Note: the PDK is modified. The flow below ran on ASAP7 with modified .lib files, in which the cells' delays, pin capacitances and power were randomly rescaled. The results are therefore not those of the original ASAP7. The other PDK files (.lef, .gds, wire RC) are unchanged.

File: src/rtl/flag_unit.sv
// rtl/flag_unit.sv - NZCV flag register with EX-to-ID forwarding, branch resolve and taken counter
module flag_unit #(
    parameter int CNT_W = 16
) (
    input  logic             clk,
    input  logic             reset,
    input  logic [3:0]       ex_flags,
    input  logic             ex_set_flags,
    input  logic             ex_valid,
    input  logic             stall,
    input  logic             flush,
    input  logic [3:0]       br_cond,
    input  logic             br_is_bcond,
    input  logic             br_is_cbz,
    input  logic             br_is_cbnz,
    input  logic             reg_zero,
    output logic [3:0]       flags_q,
    output logic [3:0]       flags_eff,
    output logic             br_taken,
    output logic             br_conflict,
    output logic [CNT_W-1:0] taken_cnt
);

    localparam logic [CNT_W-1:0] CNT_MAX = {CNT_W{1'b1}};

    logic       ex_writes;
    logic       wr_en;
    logic       flag_n, flag_z, flag_v, flag_c;
    logic       cond_true;
    logic [1:0] br_type_cnt;
    logic       br_hit;

    // Forwarding ignores stall: a held EX instruction's flags are still the newest.
    assign ex_writes = ex_valid & ex_set_flags & ~flush;
    assign wr_en     = ex_writes & ~stall;
    assign flags_eff = ex_writes ? ex_flags : flags_q;

    assign flag_n = flags_eff[3];
    assign flag_z = flags_eff[2];
    assign flag_v = flags_eff[1];
    assign flag_c = flags_eff[0];

    always_comb begin
        cond_true = 1'b0;
        case (br_cond)
            4'h0:    cond_true = flag_z;
            4'h1:    cond_true = ~flag_z;
            4'h2:    cond_true = flag_c;
            4'h3:    cond_true = ~flag_c;
            4'h4:    cond_true = flag_n;
            4'h5:    cond_true = ~flag_n;
            4'h6:    cond_true = flag_v;
            4'h7:    cond_true = ~flag_v;
            4'h8:    cond_true = flag_c & ~flag_z;
            4'h9:    cond_true = ~flag_c | flag_z;
            4'hA:    cond_true = (flag_n == flag_v);
            4'hB:    cond_true = (flag_n != flag_v);
            4'hC:    cond_true = ~flag_z & (flag_n == flag_v);
            4'hD:    cond_true = flag_z | (flag_n != flag_v);
            default: cond_true = 1'b1;
        endcase
    end

    assign br_type_cnt = {1'b0, br_is_bcond} + {1'b0, br_is_cbz} + {1'b0, br_is_cbnz};
    assign br_conflict = (br_type_cnt >= 2'd2);

    assign br_hit = (br_is_bcond & cond_true)
                  | (br_is_cbz   & reg_zero)
                  | (br_is_cbnz  & ~reg_zero);
    assign br_taken = br_hit & ~br_conflict;

    always_ff @(posedge clk or posedge reset) begin
        if (reset) begin
            flags_q <= 4'b0000;
        end else if (wr_en) begin
            flags_q <= ex_flags;
        end
    end

    // Counter sticks at all-ones instead of wrapping.
    always_ff @(posedge clk or posedge reset) begin
        if (reset) begin
            taken_cnt <= '0;
        end else if (br_taken && !stall && taken_cnt != CNT_MAX) begin
            taken_cnt <= taken_cnt + 1'b1;
        end
    end

endmodule

File: config.mk
export PLATFORM = asap7
export DESIGN_NAME = flag_unit
export DESIGN_NICKNAME = d
export VERILOG_FILES = /design/src/rtl/flag_unit.sv
export SDC_FILE = /design/constraint.sdc
export NUM_CORES = 1
export LEC_CHECK = 0
export ABC_AREA = 1
export BUFFER_PORTS_ARGS = -buffer_cell BUFx3_ASAP7_75t_R
export CORE_MARGIN = 2
export CORE_UTILIZATION = 50
export CORNER = WC
export DETAILED_ROUTE_END_ITERATION = 7
export PLACE_DENSITY = 0.74
export SYNTH_ARGS = -nofsm -noshare
export SYNTH_HDL_FRONTEND = slang
export SYNTH_SLANG_ARGS = --single-unit
export WC_NLDM_LIB_FILES = /design/modified/asap7sc7p5t_AO_RVT_SS_nldm_211120.lib /design/modified/asap7sc7p5t_INVBUF_RVT_SS_nldm_220122.lib /design/modified/asap7sc7p5t_OA_RVT_SS_nldm_211120.lib /design/modified/asap7sc7p5t_SIMPLE_RVT_SS_nldm_211120.lib /design/modified/asap7sc7p5t_SEQ_RVT_SS_nldm_220123.lib
File: constraint.sdc
# times in ps, capacitances in fF
create_clock -name clk -period 2170 [get_ports clk]
set_clock_uncertainty 5 [all_clocks]
set_input_delay 434 -clock clk [delete_from_list [all_inputs] [get_ports clk]]
set_output_delay 434 -clock clk [all_outputs]
set_load 10 [all_outputs]
File: asap7_excerpts/config.mk
# Some lines of asap7/config.mk
# The design's config.mk overrides what is set with ?=.
export DONT_USE_CELLS          = *x1p*_ASAP7* *xp*_ASAP7*
export DONT_USE_CELLS          += SDF* ICG*
export PLACE_DENSITY ?= 0.60
export MIN_ROUTING_LAYER       ?= M2
export MIN_CLK_ROUTING_LAYER   ?= M4
export MAX_ROUTING_LAYER       ?= M7
File: asap7_excerpts/tech.lef
# Some lines of asap7/lef/asap7_tech_1x_201209.lef
LAYER M2
  TYPE ROUTING ;
  DIRECTION HORIZONTAL ;
  WIDTH 0.018 ;
  PITCH 0.045 0.036 ;
END M2
LAYER M3
  TYPE ROUTING ;
  DIRECTION VERTICAL ;
  PITCH 0.036 ;
  WIDTH 0.018 ;
END M3
LAYER M4
  TYPE ROUTING ;
  DIRECTION HORIZONTAL ;
  PITCH 0.048 ;
  WIDTH 0.024 ;
END M4
LAYER M5
  TYPE ROUTING ;
  DIRECTION VERTICAL ;
  PITCH 0.048 ;
  WIDTH 0.024 ;
END M5
LAYER M6
  TYPE ROUTING ;
  DIRECTION HORIZONTAL ;
  PITCH 0.064 ;
  WIDTH 0.032 ;
END M6
LAYER M7
  TYPE ROUTING ;
  DIRECTION VERTICAL ;
  PITCH 0.064 ;
  WIDTH 0.032 ;
  TYPE ROUTING ;
  DIRECTION VERTICAL ;
END M7
# Some lines of asap7/lef/asap7sc7p5t_28_R_1x_220121a.lef
SITE asap7sc7p5t
  CLASS CORE ;
  SIZE 0.054 BY 0.270 ;
END asap7sc7p5t
File: asap7_excerpts/setRC.tcl
# Some lines of asap7/setRC.tcl
# kohm/um and fF/um, for estimates until the routed wires are extracted.
set_layer_rc -layer M2 -resistance 4.62311E-02 -capacitance 1.84542E-01
set_layer_rc -layer M3 -resistance 3.63251E-02 -capacitance 1.53955E-01
set_layer_rc -layer M4 -resistance 2.03083E-02 -capacitance 1.89434E-01
set_layer_rc -layer M5 -resistance 1.93005E-02 -capacitance 1.71593E-01
set_layer_rc -layer M6 -resistance 1.18619E-02 -capacitance 1.76146E-01
set_layer_rc -layer M7 -resistance 1.25311E-02 -capacitance 1.47030E-01
set_wire_rc -signal -resistance 3.23151E-02 -capacitance 1.73323E-01
set_wire_rc -clock -resistance 5.13971E-02 -capacitance 1.44549E-01
File: asap7_excerpts/modified/cells.lib
/* modified .lib (not the original values) */
/* An excerpt, not the whole library; the values are the modified ones that the flow read. Cells:
   for some kinds of gate, the type with the most total area after synthesis of run 1. Some cells of
   the worst setup path after layout of run 1 are included. Some of that path's arcs have their
   delay table, with only the index points near the path's slews and loads. The other tables are
   samples, cut to their first index points. Units and nominal conditions, the same in each file,
   are given once. Everything else is left out. */
/* /design/modified/asap7sc7p5t_AO_RVT_SS_nldm_211120.lib (modified) */
library (asap7sc7p5t_AO_RVT_SS_nldm_211120) {
  delay_model : table_lookup;
  capacitive_load_unit (1,ff);
  leakage_power_unit : "1pW";
  time_unit : "1ps";
  voltage_unit : "1V";
  nom_voltage : 0.63;
  lu_table_template (delay_template_7x7_x1) {
    variable_1 : input_net_transition;
    variable_2 : total_output_net_capacitance;
  }
  power_lut_template (power_template_7x7_x1) {
    variable_1 : input_transition_time;
    variable_2 : total_output_net_capacitance;
  }
  cell (AOI21x1_ASAP7_75t_R) {
    area : 0.11664;
    leakage_power () {
      value : 1971.56;
    }
    pin (Y) {
      direction : output;
      function : "(!A1 * !B) + (!A2 * !B)";
      max_capacitance : 23.04;
      timing () {
        related_pin : "A1";
        timing_sense : negative_unate;
        timing_type : combinational;
        cell_rise (delay_template_7x7_x1) {
          index_1 ("40, 80");
          index_2 ("0.72, 1.44");
          values ( \
            "33.6068, 42.4343", \
            "40.9065, 51.9831" \
          );
        }
      }
      internal_power () {
        related_pin : "B";
        when : "(!A1 * !A2)";
        rise_power (power_template_7x7_x1) {
          index_1 ("5, 10");
          index_2 ("0.36, 0.72, 1.44");
          values ( \
            "0.23075, 0.233575, 0.236324", \
            "0.226773, 0.228272, 0.232161" \
          );
        }
      }
    }
    pin (A1) {
      direction : input;
      capacitance : 1.10151;
    }
    pin (A2) {
      direction : input;
      capacitance : 0.947327;
    }
    pin (B) {
      direction : input;
      capacitance : 1.14099;
    }
  }
}
/* /design/modified/asap7sc7p5t_INVBUF_RVT_SS_nldm_220122.lib (modified) */
library (asap7sc7p5t_INVBUF_RVT_SS_nldm_211120) {
  lu_table_template (delay_template_7x7_x1) {
    variable_1 : input_net_transition;
    variable_2 : total_output_net_capacitance;
  }
  cell (BUFx12f_ASAP7_75t_R) {
    area : 0.26244;
    leakage_power () {
      value : 19349.3;
    }
    pin (Y) {
      direction : output;
      function : "A";
      max_capacitance : 368.64;
    }
    pin (A) {
      direction : input;
      capacitance : 2.8938;
    }
  }
  cell (BUFx3_ASAP7_75t_R) {
    area : 0.08748;
    pin (Y) {
      direction : output;
      function : "A";
      max_capacitance : 92.16;
      timing () {
        related_pin : "A";
        timing_sense : positive_unate;
        timing_type : combinational;
        cell_rise (delay_template_7x7_x1) {
          index_1 ("40, 80");
          index_2 ("2.88, 5.76, 11.52");
          values ( \
            "50.7946, 59.7919, 76.8554", \
            "64.1023, 73.3374, 90.5313" \
          );
        }
      }
    }
    pin (A) {
      direction : input;
      capacitance : 0.78165;
    }
  }
  cell (INVx1_ASAP7_75t_R) {
    area : 0.04374;
    leakage_power () {
      value : 1089.02;
    }
    pin (Y) {
      direction : output;
      function : "!A";
      max_capacitance : 46.08;
    }
    pin (A) {
      direction : input;
      capacitance : 0.532465;
    }
  }
  cell (INVx2_ASAP7_75t_R) {
    area : 0.05832;
    pin (Y) {
      direction : output;
      function : "!A";
      max_capacitance : 92.16;
      timing () {
        related_pin : "A";
        timing_sense : negative_unate;
        timing_type : combinational;
        cell_fall (delay_template_7x7_x1) {
          index_1 ("40, 80, 160");
          index_2 ("1.44, 2.88, 5.76");
          values ( \
            "20.3339, 27.1708, 37.497", \
            "27.4493, 37.1648, 51.5347", \
            "36.9388, 50.3227, 70.5256" \
          );
        }
      }
    }
    pin (A) {
      direction : input;
      capacitance : 1.02061;
    }
  }
}
/* /design/modified/asap7sc7p5t_OA_RVT_SS_nldm_211120.lib (modified) */
library (asap7sc7p5t_OA_RVT_SS_nldm_211120) {
  lu_table_template (delay_template_7x7_x1) {
    variable_1 : input_net_transition;
    variable_2 : total_output_net_capacitance;
  }
  cell (OAI21x1_ASAP7_75t_R) {
    area : 0.11664;
    leakage_power () {
      value : 2520.16;
    }
    pin (Y) {
      direction : output;
      function : "(!A1 * !A2) + (!B)";
      max_capacitance : 46.08;
      timing () {
        related_pin : "A2";
        timing_sense : negative_unate;
        timing_type : combinational;
        cell_fall (delay_template_7x7_x1) {
          index_1 ("40, 80");
          index_2 ("0.72, 1.44");
          values ( \
            "29.0837, 35.0028", \
            "37.937, 45.6459" \
          );
        }
      }
    }
    pin (A1) {
      direction : input;
      capacitance : 1.39841;
    }
    pin (A2) {
      direction : input;
      capacitance : 1.18914;
    }
    pin (B) {
      direction : input;
      capacitance : 1.58788;
    }
  }
}
/* /design/modified/asap7sc7p5t_SIMPLE_RVT_SS_nldm_211120.lib (modified) */
library (asap7sc7p5t_SIMPLE_RVT_SS_nldm_211120) {
  lu_table_template (delay_template_7x7_x1) {
    variable_1 : input_net_transition;
    variable_2 : total_output_net_capacitance;
  }
  power_lut_template (power_template_7x7_x1) {
    variable_1 : input_transition_time;
    variable_2 : total_output_net_capacitance;
  }
  cell (AND3x1_ASAP7_75t_R) {
    area : 0.08748;
    leakage_power () {
      value : 1688.74;
    }
    pin (Y) {
      direction : output;
      function : "(A * B * C)";
      max_capacitance : 46.08;
      timing () {
        related_pin : "A";
        timing_sense : positive_unate;
        timing_type : combinational;
        cell_rise (delay_template_7x7_x1) {
          index_1 ("5, 10");
          index_2 ("0.72, 1.44");
          values ( \
            "52.1044, 61.583", \
            "54.0712, 63.4939" \
          );
        }
      }
    }
    pin (A) {
      direction : input;
      capacitance : 0.647428;
    }
    pin (B) {
      direction : input;
      capacitance : 0.603137;
    }
    pin (C) {
      direction : input;
      capacitance : 0.602205;
    }
  }
  cell (MAJx2_ASAP7_75t_R) {
    area : 0.13122;
    leakage_power () {
      value : 3040.43;
    }
    pin (Y) {
      direction : output;
      function : "(A * B) + (A * C) + (B * C)";
      max_capacitance : 92.16;
      timing () {
        related_pin : "A";
        timing_sense : positive_unate;
        timing_type : combinational;
        cell_rise (delay_template_7x7_x1) {
          index_1 ("5, 10");
          index_2 ("1.44, 2.88, 5.76");
          values ( \
            "39.0033, 46.2474, 58.792", \
            "40.8795, 48.1035, 60.6634" \
          );
        }
      }
    }
    pin (A) {
      direction : input;
      capacitance : 0.494733;
    }
    pin (B) {
      direction : input;
      capacitance : 0.931145;
    }
    pin (C) {
      direction : input;
      capacitance : 0.785533;
    }
  }
  cell (NAND2x1_ASAP7_75t_R) {
    area : 0.08748;
    leakage_power () {
      value : 1601.24;
    }
    pin (Y) {
      direction : output;
      function : "(!A) + (!B)";
      max_capacitance : 46.08;
    }
    pin (A) {
      direction : input;
      capacitance : 0.924899;
    }
    pin (B) {
      direction : input;
      capacitance : 0.924444;
    }
  }
  cell (NAND2x2_ASAP7_75t_R) {
    area : 0.1458;
    pin (Y) {
      direction : output;
      function : "(!A) + (!B)";
      max_capacitance : 92.16;
      timing () {
        related_pin : "B";
        timing_sense : negative_unate;
        timing_type : combinational;
        cell_rise (delay_template_7x7_x1) {
          index_1 ("40, 80");
          index_2 ("11.52, 23.04, 46.08");
          values ( \
            "91.1697, 149.213, 265.173", \
            "114.728, 172.508, 288.748" \
          );
        }
      }
    }
    pin (A) {
      direction : input;
      capacitance : 1.79122;
    }
    pin (B) {
      direction : input;
      capacitance : 1.91095;
    }
  }
  cell (NOR2x1_ASAP7_75t_R) {
    area : 0.08748;
    pin (Y) {
      direction : output;
      function : "(!A * !B)";
      max_capacitance : 46.08;
      timing () {
        related_pin : "A";
        timing_sense : negative_unate;
        timing_type : combinational;
        cell_fall (delay_template_7x7_x1) {
          index_1 ("40, 80, 160");
          index_2 ("0.72, 1.44");
          values ( \
            "31.4661, 37.6987", \
            "43.3345, 51.7113", \
            "60.2735, 71.8316" \
          );
        }
      }
    }
    pin (A) {
      direction : input;
      capacitance : 1.10944;
    }
    pin (B) {
      direction : input;
      capacitance : 1.12767;
    }
  }
  cell (NOR3x1_ASAP7_75t_R) {
    area : 0.16038;
    leakage_power () {
      value : 2873.51;
    }
    pin (Y) {
      direction : output;
      function : "(!A * !B * !C)";
      max_capacitance : 46.08;
      internal_power () {
        related_pin : "C";
        rise_power (power_template_7x7_x1) {
          index_1 ("5, 10, 20");
          index_2 ("0.72, 1.44");
          values ( \
            "0.658625, 0.658819", \
            "0.656891, 0.658381", \
            "0.653725, 0.655563" \
          );
        }
      }
    }
    pin (A) {
      direction : input;
      capacitance : 1.45925;
    }
    pin (B) {
      direction : input;
      capacitance : 1.41452;
    }
    pin (C) {
      direction : input;
      capacitance : 1.36128;
    }
  }
  cell (OR2x2_ASAP7_75t_R) {
    area : 0.08748;
    pin (Y) {
      direction : output;
      function : "(A) + (B)";
      max_capacitance : 92.16;
      timing () {
        related_pin : "B";
        timing_sense : positive_unate;
        timing_type : combinational;
        cell_fall (delay_template_7x7_x1) {
          index_1 ("40, 80, 160");
          index_2 ("1.44, 2.88, 5.76");
          values ( \
            "54.0434, 60.2749, 70.5539", \
            "65.9177, 72.428, 83.0441", \
            "81.6119, 88.4894, 99.4417" \
          );
        }
      }
    }
    pin (A) {
      direction : input;
      capacitance : 0.567641;
    }
    pin (B) {
      direction : input;
      capacitance : 0.584185;
    }
  }
  cell (OR3x1_ASAP7_75t_R) {
    area : 0.08748;
    leakage_power () {
      value : 1117.62;
    }
    pin (Y) {
      direction : output;
      function : "(A) + (B) + (C)";
      max_capacitance : 46.08;
    }
    pin (A) {
      direction : input;
      capacitance : 0.659015;
    }
    pin (B) {
      direction : input;
      capacitance : 0.613084;
    }
    pin (C) {
      direction : input;
      capacitance : 0.613709;
    }
  }
  cell (TIEHIx1_ASAP7_75t_R) {
    area : 0.04374;
    leakage_power () {
      value : 1.5235;
    }
    pin (H) {
      direction : output;
      function : "1";
    }
  }
  cell (XOR2x2_ASAP7_75t_R) {
    area : 0.16038;
    leakage_power () {
      value : 5793.09;
    }
    pin (Y) {
      direction : output;
      function : "(A * !B) + (!A * B)";
      max_capacitance : 92.16;
      timing () {
        related_pin : "A";
        timing_sense : positive_unate;
        timing_type : combinational;
        when : "!B";
        cell_rise (delay_template_7x7_x1) {
          index_1 ("5, 10");
          index_2 ("1.44, 2.88, 5.76");
          values ( \
            "50.8627, 60.2638, 76.462", \
            "53.1054, 62.4865, 78.6732" \
          );
        }
      }
    }
    pin (A) {
      direction : input;
      capacitance : 0.915035;
    }
    pin (B) {
      direction : input;
      capacitance : 0.973248;
    }
  }
}
/* /design/modified/asap7sc7p5t_SEQ_RVT_SS_nldm_220123.lib (modified) */
library (asap7sc7p5t_SEQ_RVT_SS_nldm_220123) {
  lu_table_template (delay_template_7x7) {
    variable_1 : input_net_transition;
    variable_2 : total_output_net_capacitance;
  }
  power_lut_template (passive_power_template_7x1) {
    variable_1 : input_transition_time;
  }
  cell (DFFASRHQNx1_ASAP7_75t_R) {
    area : 0.37908;
    leakage_power () {
      value : 6687.33;
    }
    pin (QN) {
      direction : output;
      function : "IQN";
      max_capacitance : 46.08;
      timing () {
        related_pin : "CLK";
        timing_sense : non_unate;
        timing_type : rising_edge;
        cell_rise (delay_template_7x7) {
          index_1 ("5, 10, 20");
          index_2 ("0.72, 1.44, 2.88");
          values ( \
            "95.018, 105.263, 122.251", \
            "97.3389, 107.602, 124.585", \
            "102.024, 112.297, 129.282" \
          );
        }
      }
    }
    pin (CLK) {
      direction : input;
      capacitance : 0.412283;
      internal_power () {
        when : "(!D * !RESETN * !SETN * !QN)";
        rise_power (passive_power_template_7x1) {
          index_1 ("5, 10");
          values ( \
            "0.271703, 0.269691" \
          );
        }
      }
    }
    pin (D) {
      direction : input;
      capacitance : 0.50142;
    }
    pin (RESETN) {
      direction : input;
      capacitance : 0.668824;
    }
    pin (SETN) {
      direction : input;
      capacitance : 0.975089;
    }
    ff (IQN,IQNN) {
      clear : "!SETN";
      clocked_on : "CLK";
      next_state : "!D";
      preset : "!RESETN";
    }
  }
}
The following results are with the modified .lib, not the original.
The excerpt's cells in the synthesized netlist of run 1
- instances and area (cell type ; number ; area (µm²)):
    DFFASRHQNx1 ; 20 ; 7.582
    AOI21x1 ; 35 ; 4.082
    NOR3x1 ; 20 ; 3.208
    NOR2x1 ; 25 ; 2.187
    XOR2x2 ; 11 ; 1.764
    INVx1 ; 31 ; 1.356
    OAI21x1 ; 8 ; 0.933
    NAND2x1 ; 10 ; 0.875
    OR3x1 ; 8 ; 0.700
    BUFx12f ; 2 ; 0.525
    INVx2 ; 9 ; 0.525
    NAND2x2 ; 3 ; 0.437
    AND3x1 ; 3 ; 0.262
    MAJx2 ; 1 ; 0.131
    OR2x2 ; 1 ; 0.087
    TIEHIx1 ; 1 ; 0.044
    other types (12) ; 38 ; 5.190
    all cells ; 226 ; 29.889

Cell delays on the worst setup path of the routed design of run 1
Extracted parasitics: loads include the wires, and delays are computed at the effective capacitance, not at the whole load.
- path type: input to output
- input arrival: 434.0 ps
- arc by arc (cell type ; arc ; transitions ; input wire delay (ps) ; input transition (ps) ; fanout ; output load (fF) ; cell delay (ps)):
    BUFx3 ; A to Y ; fall to fall ; 0.1 ; 0.3 ; 6 ; 7.88 ; 48.2
    NAND2x2 ; B to Y ; fall to rise ; 0.2 ; 46.8 ; 7 ; 12.34 ; 98.4
    NOR2x2 ; B to Y ; rise to fall ; 1.3 ; 159.8 ; 3 ; 2.91 ; 64.9
    INVx2 ; A to Y ; fall to rise ; 0.1 ; 66.5 ; 1 ; 1.15 ; 25.5
    NOR2x1 ; B to Y ; rise to fall ; 0.0 ; 30.3 ; 3 ; 2.52 ; 37.7
    OR2x2 ; B to Y ; fall to fall ; 0.1 ; 45.2 ; 2 ; 2.29 ; 59.2
    OAI21x1 ; B to Y ; fall to rise ; 0.2 ; 27.4 ; 3 ; 3.82 ; 40.9
    INVx2 ; A to Y ; rise to fall ; 0.2 ; 113.3 ; 2 ; 2.30 ; 38.1
    AOI21x1 ; A1 to Y ; fall to rise ; 0.1 ; 42.9 ; 1 ; 1.11 ; 39.0
    NOR2x1 ; A to Y ; rise to fall ; 0.1 ; 57.2 ; 1 ; 0.95 ; 38.9
    NAND2x1 ; B to Y ; fall to rise ; 0.1 ; 36.3 ; 1 ; 1.24 ; 41.5
    OAI21x1 ; A2 to Y ; rise to fall ; 0.1 ; 48.6 ; 1 ; 0.99 ; 33.3
    AOI21x1 ; A2 to Y ; fall to rise ; 0.1 ; 34.7 ; 2 ; 2.17 ; 49.4
    BUFx3 ; A to Y ; rise to rise ; 0.3 ; 68.9 ; 1 ; 10.37 ; 82.4
- data arrival time: 1136.1 ps
- data required time: 1731.0 ps
- setup slack: 594.9 ps

The following results are with the modified .lib, not the original.
==> results.sh, run 1 <==
export IMPL_die_x_um=11.73
export IMPL_syn_mean_instance_area_sq_um=0.1323
export IMPL_whs_ps=150.8
export IMPL_cell_internal_pwr_w=0.00004235
export IMPL_cts_reportedPaths_clkPinSlew_ps=66
export IMPL_layout_drive_gt1_share=0.3495
export IMPL_clock_fmax_mhz=634.9
export IMPL_most_common_layout_cells="BUFx3 (43), AOI21x1 (35), INVx1 (31)"
export IMPL_cts_tree="built"
export IMPL_grt_overflow_total=0
export IMPL_synth_lib_cells_used_distinct=28
export IMPL_io_pins=44
export IMPL_coreArea_sq_um=57.97
export IMPL_grt_pass1_vias=1923
export IMPL_initial_core_util=0.5156
export IMPL_cts_sink_count=20
export IMPL_synth_simple_gate_area_frac=0.3771
export IMPL_synthCells=226
export IMPL_grtUsageTotal=0.05035
export IMPL_fp_dieArea_sq_um=137.6
export IMPL_grt_start_max_net_pins=21
export IMPL_timing_worst_slew_pin_value_ps=256.6
export IMPL_worstSetupStartpointType="input port"
export IMPL_quantity_of_i_o_buffers_inserted_on_ports=43
export IMPL_hold_viol_final=0
export IMPL_setup_tns_ps=0
export IMPL_dr_vias=2006
export IMPL_critical_path_max_stage_delay_ps=98
export IMPL_detail_route_first_pass_iterations=4
export IMPL_worst_endpoint_required_ps=1731
export IMPL_vertical_die_dimension_um=11.73
export IMPL_fillCellCount=333
export IMPL_finalMaxSlewViolations=0
export IMPL_routedWlPerCell_um=1.577
export IMPL_clkLatencyLatePin_ps=99
export IMPL_worst_ep_arrival_time_ps=1136
export IMPL_finalNetCount=309
export IMPL_synth_compound_gate_area_share=0.1883
export IMPL_crit_chain="BUFx3 -> NAND2x2 -> NOR2x2 -> INVx2 -> NOR2x1 -> OR2x2 -> OAI21x1 -> INVx2 -> AOI21x1 -> NOR2x1 -> NAND2x1 -> OAI21x1 -> AOI21x1 -> BUFx3"
export IMPL_initialDrtViolationCount=35
export IMPL_gp_congestion=0.5484
export IMPL_core_rowCount=28
export IMPL_switchingPower_w=0.00003931
export IMPL_final_common_cell="BUFx3"
export IMPL_place_detailed_instances=342
export IMPL_drc=0
export IMPL_cts_buffers_inserted=3
export IMPL_endpoints_failing_setup=0
export IMPL_yosys_register_bits=20
export IMPL_vdd_ir_drop_max_mv=0.6214
export IMPL_gates_resized_cts_repair=0
export IMPL_finalCriticalPeriod_ps=1575
export IMPL_grt_first_pass_wirelength_um=914
export IMPL_half_perimeter_wire_length_of_the_detailed_placement_result_um=463.2
export IMPL_root_buffer="BUFx2"
export IMPL_share_of_the_cycle_needed_by_the_critical_path_after_routing=0.7258
export IMPL_netlist_area_sq_um=29.89
export IMPL_comb_power_share=0.703
export IMPL_drv_max_cap_violation_count=0
export IMPL_powerDensity_nw_per_um2=2318
export IMPL_instances_no_fill=345
export IMPL_synth_warning_count=1
export IMPL_leakage_nw=523.7
export IMPL_yosys_area_share_xor_xnor=0.05902
export IMPL_pwr_share_clk=0.051
export IMPL_antenna_diode_count=0
export IMPL_yosys_area_share_adder=0.004390
export IMPL_status="completed"
export IMPL_critPathSlowestCell="NAND2x2"
export IMPL_area_of_the_multi_input_gates_sq_um=18.79
export IMPL_rsz0062_at_grt="false"
export IMPL_synth_comb_area_leader="simple AND/OR/NAND/NOR gates"
export IMPL_slew_headroom=0.1982
export IMPL_areaGrowthSynthToFinish_pct=18.63
export IMPL_start_to_end_type_of_the_worst_setup_path="input port to output pin"
export IMPL_holdBufCountCts=0
export IMPL_timing_critical_path_fanout_max=7
export IMPL_routed_via_density=5.814
export IMPL_postCtsSetupRepairBufs=0
export IMPL_synth_yosys_seq_area_share=0.2537
export IMPL_sequentialPowerShare=0.246
export IMPL_htreeDepth=1
export IMPL_cts_path_max_buffers=2
export IMPL_sw_frac_of_total=0.4783
export IMPL_storage_element_area_sq_um=7.582
export IMPL_critPathCaptureType="output pin"
export IMPL_postRouteAntennaNets=0
export IMPL_worstHoldPathType="flip-flop to flip-flop"
export IMPL_drt_wl_total_um=544
==> cells in the mapped netlist <==
| cell | n | share of area |
|---|---|---|
| AND3x1 | 3 | 0.0088 |
| BUFx12f | 2 | 0.018 |
| XOR2x2 | 11 | 0.059 |
| INVx6 | 2 | 0.0078 |
| NAND3x1 | 1 | 0.0054 |
| NOR3x1 | 20 | 0.11 |
| INVx1 | 31 | 0.045 |
| AO21x1 | 7 | 0.020 |
| NAND2x2 | 3 | 0.015 |
| INVx5 | 1 | 0.0034 |
| BUFx12 | 1 | 0.0078 |
| TIEHIx1 | 1 | 0.0015 |
| OR3x2 | 2 | 0.0068 |
| MAJx2 | 1 | 0.0044 |
| DFFASRHQNx1 | 20 | 0.25 |
| INVx2 | 9 | 0.018 |
| AOI21x1 | 35 | 0.14 |
| BUFx6f | 2 | 0.0098 |
| NOR3x2 | 2 | 0.020 |
| OAI21x1 | 8 | 0.031 |
| INVx4 | 1 | 0.0029 |
| AND2x2 | 1 | 0.0029 |
| NAND2x1 | 10 | 0.029 |
| OR2x2 | 1 | 0.0029 |
| NOR2x1 | 25 | 0.073 |
| OR3x1 | 8 | 0.023 |
| BUFx5 | 1 | 0.0039 |
| NOR2x2 | 17 | 0.083 |
==> power by group through the flow <==
stage	Sequential [W]	Combinational, W	Clock [W]
5_1_grt	0.0000205	0.0000600	0.00000447
6_report	0.0000203	0.0000577	0.00000419
3_5_place_dp	0.0000207	0.0000582	0
2_1_floorplan	0.0000203	0.0000482	0
4_1_cts	0.0000203	0.0000583	0.00000429
3_3_place_gp	0.0000206	0.0000578	0
==> sequential cells by signal, indices dropped and copies added (netlist names) <==
register   cells
flags_q        4
taken_cnt     16
==> cells by family after synthesis <==
logic type               Yosys count
other                              1
AND/OR/NAND/NOR                   93
XOR/XNOR                          11
buffers and inverters             50
flip-flops                        20
adder cells (fa/ha/maj)            1
AO/OA/AOI/OAI                     50
==> through the flow <==
step | instance area, sq um | power, W | setup WS [ps] | util
final | 35.46 | 0.00008218 | 594.9 | 0.6117
after global placement | 35.24 | 0.00007836 | 592.7 | 0.6079
after CTS | 35.46 | 0.00008289 | 591.1 | 0.6117
after detailed placement | 35.24 | 0.00007887 | 591.1 | 0.6079
after global routing | 35.46 | 0.00008496 | 568.5 | 0.6117
after floorplan | 30.72 | 0.00006853 | 505.6 | -
==> final timing paths <==
kind / startpoint / endpoint / slack, ps / cells past startpoint
min in group asynchronous: reset / flags_q[1] / 388 / 3
setup reg to reg: taken_cnt[0] / taken_cnt[8] / 1007 / 12
hold / removal: flags_q[2] / flags_q[2] / 151 / 2
setup / recovery: ex_set_flags / br_taken / 595 / 14
hold reg to reg: flags_q[2] / flags_q[2] / 151 / 2
max in group asynchronous: reset / taken_cnt[4] / 1716 / 3
==> layout make-up <==
| class | instances | share of cell area |
|---|---|---|
| inverters | 44 | 0.06497 |
| flip-flops and latches | 20 | 0.2138 |
| repair buffers | 47 | 0.1143 |
| clock buffers | 3 | 0.006168 |
| multi-input cells | 155 | 0.5300 |
| well taps | 56 | 0.04605 |
| tie cells | 20 | 0.02467 |
==> critical path: cells and delay by family <==
family | cells | cell delay [ps]
simple gates | 6 | 340
buf+inv | 4 | 194
compound gates | 4 | 163
==> per-layer routing <==
| metal | vias to the layer above | wire (um) | GRT usage |
|---|---|---|---|
| M4 | 24 | 48 | 0.02249 |
| M2 | 1075 | 199 | 0.1047 |
| M7 | - | 0 | 0 |
| M6 | 0 | 0 | 0 |
| M5 | 0 | 19 | 0.01411 |
| M3 | 89 | 276 | 0.1029 |
| M1 | 818 | - | - |
Note: power is estimated with default switching activity, not from simulation.
==> run 2: changes to the inputs <==
clock period = 1629 ps   (was 2170 ps; I/O delays follow)
The following results are with the modified .lib, not the original.
==> run 2 against run 1 <==
Critical path depth did not move; sequential cell count did not move; via count fell by 1.1%; largest power group unchanged; count of clock-buffer cells in the layout did not move; sequential power rose by 33%; setup slack got worse by 330 ps; largest cell class unchanged.
==> results.sh, run 2 (synthesized netlist as in run 1, its figures left out) <==
export IMPL_place_detailed_instances=342
export IMPL_drc=0
export IMPL_setup_tns_ps=0
export IMPL_io_pins=44
export IMPL_vdd_ir_drop_max_mv=0.9216
export IMPL_postCtsSetupRepairBufs=0
export IMPL_grt_start_max_net_pins=21
export IMPL_critPathCaptureType="output pin"
export IMPL_htreeDepth=1
export IMPL_areaGrowthSynthToFinish_pct=18.68
export IMPL_share_of_the_cycle_needed_by_the_critical_path_after_routing=0.8361
export IMPL_critical_path_max_stage_delay_ps=99
export IMPL_clkLatencyLatePin_ps=99
export IMPL_status="completed"
export IMPL_gates_resized_cts_repair=0
export IMPL_grt_pass1_vias=1908
export IMPL_fillCellCount=327
export IMPL_whs_ps=149.9
export IMPL_r2r_worst_path_cells=12
export IMPL_cts_tree="built"
export IMPL_timing_worst_slew_pin_value_ps=204.2
export IMPL_grtUsageTotal=0.04827
export IMPL_holdBufCountCts=0
export IMPL_routed_via_density=5.751
export IMPL_reg_top3="taken_cnt: 16 flops, flags_q: 4 flops"
export IMPL_hold_path_end="flags_q[2]"
export IMPL_drt_wl_total_um=524
export IMPL_worstHoldPathType="flip-flop to flip-flop"
export IMPL_grt_busiest_layer="M2"
export IMPL_routedWlPerCell_um=1.519
export IMPL_gp_congestion=0.5373
export IMPL_r2r_end="taken_cnt[11]"
export IMPL_reg2reg_from="taken_cnt[0]"
export IMPL_start_to_end_type_of_the_worst_setup_path="input port to output pin"
export IMPL_quantity_of_i_o_buffers_inserted_on_ports=43
export IMPL_holdPathStages=2
export IMPL_coreArea_sq_um=57.97
export IMPL_slew_headroom=0.3617
export IMPL_powerDensity_nw_per_um2=3076
export IMPL_fp_dieArea_sq_um=137.6
export IMPL_cts_reportedPaths_clkPinSlew_ps=65
export IMPL_initialDrtViolationCount=43
export IMPL_endpoints_failing_setup=0
export IMPL_leakage_nw=524.6
export IMPL_finalMaxSlewViolations=0
export IMPL_detail_route_first_pass_iterations=2
export IMPL_rsz0062_at_grt="false"
export IMPL_half_perimeter_wire_length_of_the_detailed_placement_result_um=441.1
export IMPL_most_common_layout_cells="BUFx3 (44), AOI21x1 (35), INVx1 (31)"
export IMPL_dr_vias=1984
export IMPL_grt_first_pass_wirelength_um=872
export IMPL_critPathSlowestCell="NAND2x2"
export IMPL_root_buffer="BUFx2"
export IMPL_timing_hold_worst_start="flags_q[2]"
export IMPL_cts_sink_count=20
export IMPL_worstSetupStartpointType="input port"
export IMPL_antenna_diode_count=0
export IMPL_worst_endpoint_required_ps=1298
export IMPL_timing_critical_path_fanout_max=7
export IMPL_gr_usage_m3=0.09465
export IMPL_postRouteAntennaNets=0
export IMPL_cts_buffers_inserted=3
export IMPL_finalCriticalPeriod_ps=1362
export IMPL_die_x_um=11.73
export IMPL_grt_overflow_total=0
export IMPL_crit_chain="BUFx3 -> NAND2x2 -> NOR2x2 -> INVx2 -> NOR2x1 -> OR2x2 -> OAI21x1 -> INVx2 -> AOI21x1 -> NOR2x1 -> NAND2x1 -> OAI21x1 -> AOI21x1 -> BUFx3"
export IMPL_vertical_die_dimension_um=11.73
export IMPL_cts_path_max_buffers=2
export IMPL_reg2reg_setup_slack_ps=496
export IMPL_finalNetCount=309
export IMPL_final_common_cell="BUFx3"
export IMPL_clock_fmax_mhz=734.2
export IMPL_largest_register_ff_count=16
export IMPL_largest_register="taken_cnt"
export IMPL_layout_drive_gt1_share=0.3495
export IMPL_instances_no_fill=345
export IMPL_initial_core_util=0.5156
export IMPL_drv_max_cap_violation_count=0
export IMPL_gr_usage_m4=0.01986
export IMPL_worst_ep_arrival_time_ps=1031
export IMPL_core_rowCount=28
export IMPL_hold_viol_final=0
export IMPL_grtUsagem2=0.1034
[run 2: cell count changes in the layout (fill, tap and decap cells not counted)]
cell   before  now
BUFx3      43   44
BUFx2       7    6
[run 2: worst max-delay path by stage]
| stage | startpoint | end | slack [ps] | depth (start not counted) |
|---|---|---|---|---|
| 2_1_floorplan | ex_set_flags | br_taken | 181 | 13 |
| 3_3_place_gp | ex_set_flags | br_taken | 268 | 14 |
| 3_5_place_dp | ex_set_flags | br_taken | 261 | 14 |
| 4_1_cts | ex_set_flags | br_taken | 260 | 14 |
| 5_1_grt | ex_set_flags | br_taken | 236 | 14 |
| 6_report | ex_set_flags | br_taken | 267 | 14 |
[run 2: metrics by stage]
| step | power [W] | utilization | worst slack, ps | cell area (sq um) |
|---|---|---|---|---|
| after CTS | 0.0001100 | 0.6119 | 260.2 | 35.47 |
| after detailed placement | 0.0001048 | 0.6081 | 261.1 | 35.25 |
| after global routing | 0.0001126 | 0.6119 | 236.1 | 35.47 |
| after global placement | 0.0001042 | 0.6081 | 268.1 | 35.25 |
| final | 0.0001091 | 0.6119 | 267.0 | 35.47 |
| after floorplan | 0.00009114 | - | 181.0 | 30.72 |
[run 2: where the power goes]
| part | total, W | internal [W] | switching, W |
|---|---|---|---|
| clock network | 0.00000556 | 0.00000215 | 0.00000340 |
| registers | 0.0000269 | 0.0000221 | 0.00000473 |
| logic | 0.0000767 | 0.0000322 | 0.0000440 |
[run 2: routing by layer]
metal  routed length [um]  share of wire
M7                      0              0
M6                      0              0
M2                    206           0.39
M4                     42          0.080
M3                    249           0.48
M5                     25          0.048
[run 2: worst max-delay path: cells and delay by family]
kind | cells | cell delay, ps
buf+inv | 4 | 194
simple gates | 6 | 344
compound gates | 4 | 163
[run 2: layout make-up]
class | instances | area (sq um) | share of cell area
Tie cell | 20 | 0.8748 | 0.02466
Clock buffer | 3 | 0.2187 | 0.006165
Timing Repair Buffer | 47 | 4.068 | 0.1147
Multi-Input combinational cell | 155 | 18.79 | 0.5298
Sequential cell | 20 | 7.582 | 0.2137
Tap cell | 56 | 1.633 | 0.04603
Inverter | 44 | 2.304 | 0.06494
==> run 3: changes to the inputs <==
PLACE_DENSITY = 0.77   (was 0.74)
clock period = 1180 ps   (was 1629 ps; I/O delays follow)
The following results are with the modified .lib, not the original.
==> run 3 against run 2 <==
Non-clock buffer count rose by 5; via count is 2.0% higher; combinational power increased by 40%; register-to-register slack lost 340 ps; count of clock-buffer cells in the layout up 1; die area unchanged.
==> results.sh, run 3 (synthesized netlist as in run 1, its figures left out) <==
export IMPL_status="completed"
export IMPL_clkLatencyLatePin_ps=99
export IMPL_layout_drive_gt1_share=0.3627
export IMPL_quantity_of_i_o_buffers_inserted_on_ports=43
export IMPL_initialDrtViolationCount=12
export IMPL_cts_tree="built"
export IMPL_finalNetCount=314
export IMPL_drt_wl_total_um=526
export IMPL_hold_viol_final=0
export IMPL_largest_register="taken_cnt"
export IMPL_areaGrowthSynthToFinish_pct=20.59
export IMPL_routed_via_density=5.764
export IMPL_holdBufCountCts=0
export IMPL_leakage_nw=541.1
export IMPL_instances_no_fill=351
export IMPL_routed_wl_m3_um=254
export IMPL_placement_cell_area_sq_um=35.53
export IMPL_powerDensity_nw_per_um2=4249
export IMPL_grt_pass1_vias=1930
export IMPL_total_power_w=0.0001531
export IMPL_htreeDepth=1
export IMPL_place_detailed_instances=345
export IMPL_antenna_diode_count=0
export IMPL_endpoints_failing_setup=0
export IMPL_grtUsageTotal=0.04817
export IMPL_root_buffer="BUFx2"
export IMPL_vertical_die_dimension_um=11.73
export IMPL_final_common_cell="BUFx3"
export IMPL_largest_register_ff_count=16
export IMPL_detail_route_wirelength_m2_um=197
export IMPL_cts_path_max_buffers=2
export IMPL_slew_headroom=0.4162
export IMPL_postLayoutCoreUtil=0.6217
export IMPL_m4RoutedLength_um=47
export IMPL_timing_worst_slew_pin_value_ps=186.8
export IMPL_most_common_layout_cells="BUFx3 (43), AOI21x1 (35), INVx1 (31)"
export IMPL_stdcell_area_sq_um=36.04
export IMPL_reg_top3="taken_cnt: 16 flops, flags_q: 4 flops"
export IMPL_grt_start_max_net_pins=21
export IMPL_cts_buffers_inserted=3
export IMPL_finalMaxSlewViolations=0
export IMPL_worst_ep_arrival_time_ps=911
export IMPL_grt_overflow_total=0
export IMPL_share_of_the_cycle_needed_by_the_critical_path_after_routing=0.9760
export IMPL_dpl_worst_slack_ps=15.90
export IMPL_worstHoldPathType="flip-flop to flip-flop"
export IMPL_cts_sink_count=20
export IMPL_io_pins=44
export IMPL_drc=0
export IMPL_clock_fmax_mhz=868.3
export IMPL_finalCriticalPeriod_ps=1152
export IMPL_routedWlPerCell_um=1.499
export IMPL_fp_dieArea_sq_um=137.6
export IMPL_drv_max_cap_violation_count=0
export IMPL_timing_critical_path_fanout_max=7
export IMPL_die_x_um=11.73
export IMPL_postRouteAntennaNets=0
export IMPL_gp_congestion=0.5514
export IMPL_core_rowCount=28
export IMPL_dr_vias=2023
export IMPL_detail_route_first_pass_iterations=2
export IMPL_vdd_ir_drop_max_mv=1.206
export IMPL_worstSetupStartpointType="input port"
export IMPL_worst_endpoint_required_ps=939
export IMPL_grt_first_pass_wirelength_um=875
export IMPL_initial_core_util=0.5156
export IMPL_final_setup_worst_slack_ps=28.38
export IMPL_half_perimeter_wire_length_of_the_detailed_placement_result_um=449.6
export IMPL_critPathCaptureType="output pin"
export IMPL_start_to_end_type_of_the_worst_setup_path="input port to output pin"
export IMPL_cts_reportedPaths_clkPinSlew_ps=71
export IMPL_coreArea_sq_um=57.97
export IMPL_highest_metal_layer_used_by_the_detailed_router="M5"
run 3: cell count changes in the layout (fill, tap and decap cells not counted), sizes merged:
| cell | before | now |
|---|---|---|
| BUF | 50 | 56 |
run 3: final cells by class:
cell class,count,area [sq um]
tie cells,20,0.8748
flip-flops and latches,20,7.582
repair buffers,52,4.549
inverters,44,2.304
fillers,334,21.93
multi-input cells,155,18.79
well taps,56,1.633
clock buffers,4,0.3062
run 3: worst max-delay path, cell delays in order:
cell	delay [ps]
BUFx3	35
NAND2x2	87
NOR2x2	71
INVx2	26
NOR2x1	39
OR2x2	59
OAI21x1	37
INVx2	34
AOI21x1	38
NOR2x1	39
NAND2x1	41
OAI21x1	35
AOI21x1	58
BUFx6f	71
run 3: power by group:
part	internal, W	switching [W]	total (W)	leakage (nW)
clock network	0.00000433	0.00000487	0.00000920	7.26
logic	0.0000452	0.0000611	0.000107	447
registers	0.0000305	0.00000657	0.0000372	86.8
total	0.0000801	0.0000725	0.000153	541
run 3: metal layers:
layer / track usage / up-vias
M1: - / 830
M2: 0.1014 / 1079
M3: 0.09710 / 90
M4: 0.01840 / 24
M5: 0.01711 / 0
M6: 0 / 0
M7: 0 / -
run 3: per-stage QoR:
step,hold WS [ps],setup TNS (ps)
2_1_floorplan,176.7,-88.36
3_3_place_gp,152.4,0
3_5_place_dp,154.4,0
4_1_cts,152.3,0
5_1_grt,156.7,-0.01965
6_report,151.0,0
run 3: path summary, 6_finish.rpt:
check	from	to	slack [ps]	cells after the start
max	ex_set_flags	br_taken	28	14
min	flags_q[2]	flags_q[2]	151	2
max reg2reg	taken_cnt[0]	taken_cnt[9]	157	12
min reg2reg	flags_q[2]	flags_q[2]	151	2
max in group asynchronous	reset	taken_cnt[15]	926	3
min in group asynchronous	reset	flags_q[0]	188	3
run 3: repair_timing:
action                                  in CTS  in global routing
endpoints found under the setup margin       0                  1
gates resized for setup                      0                  2
setup buffers                                0                  2
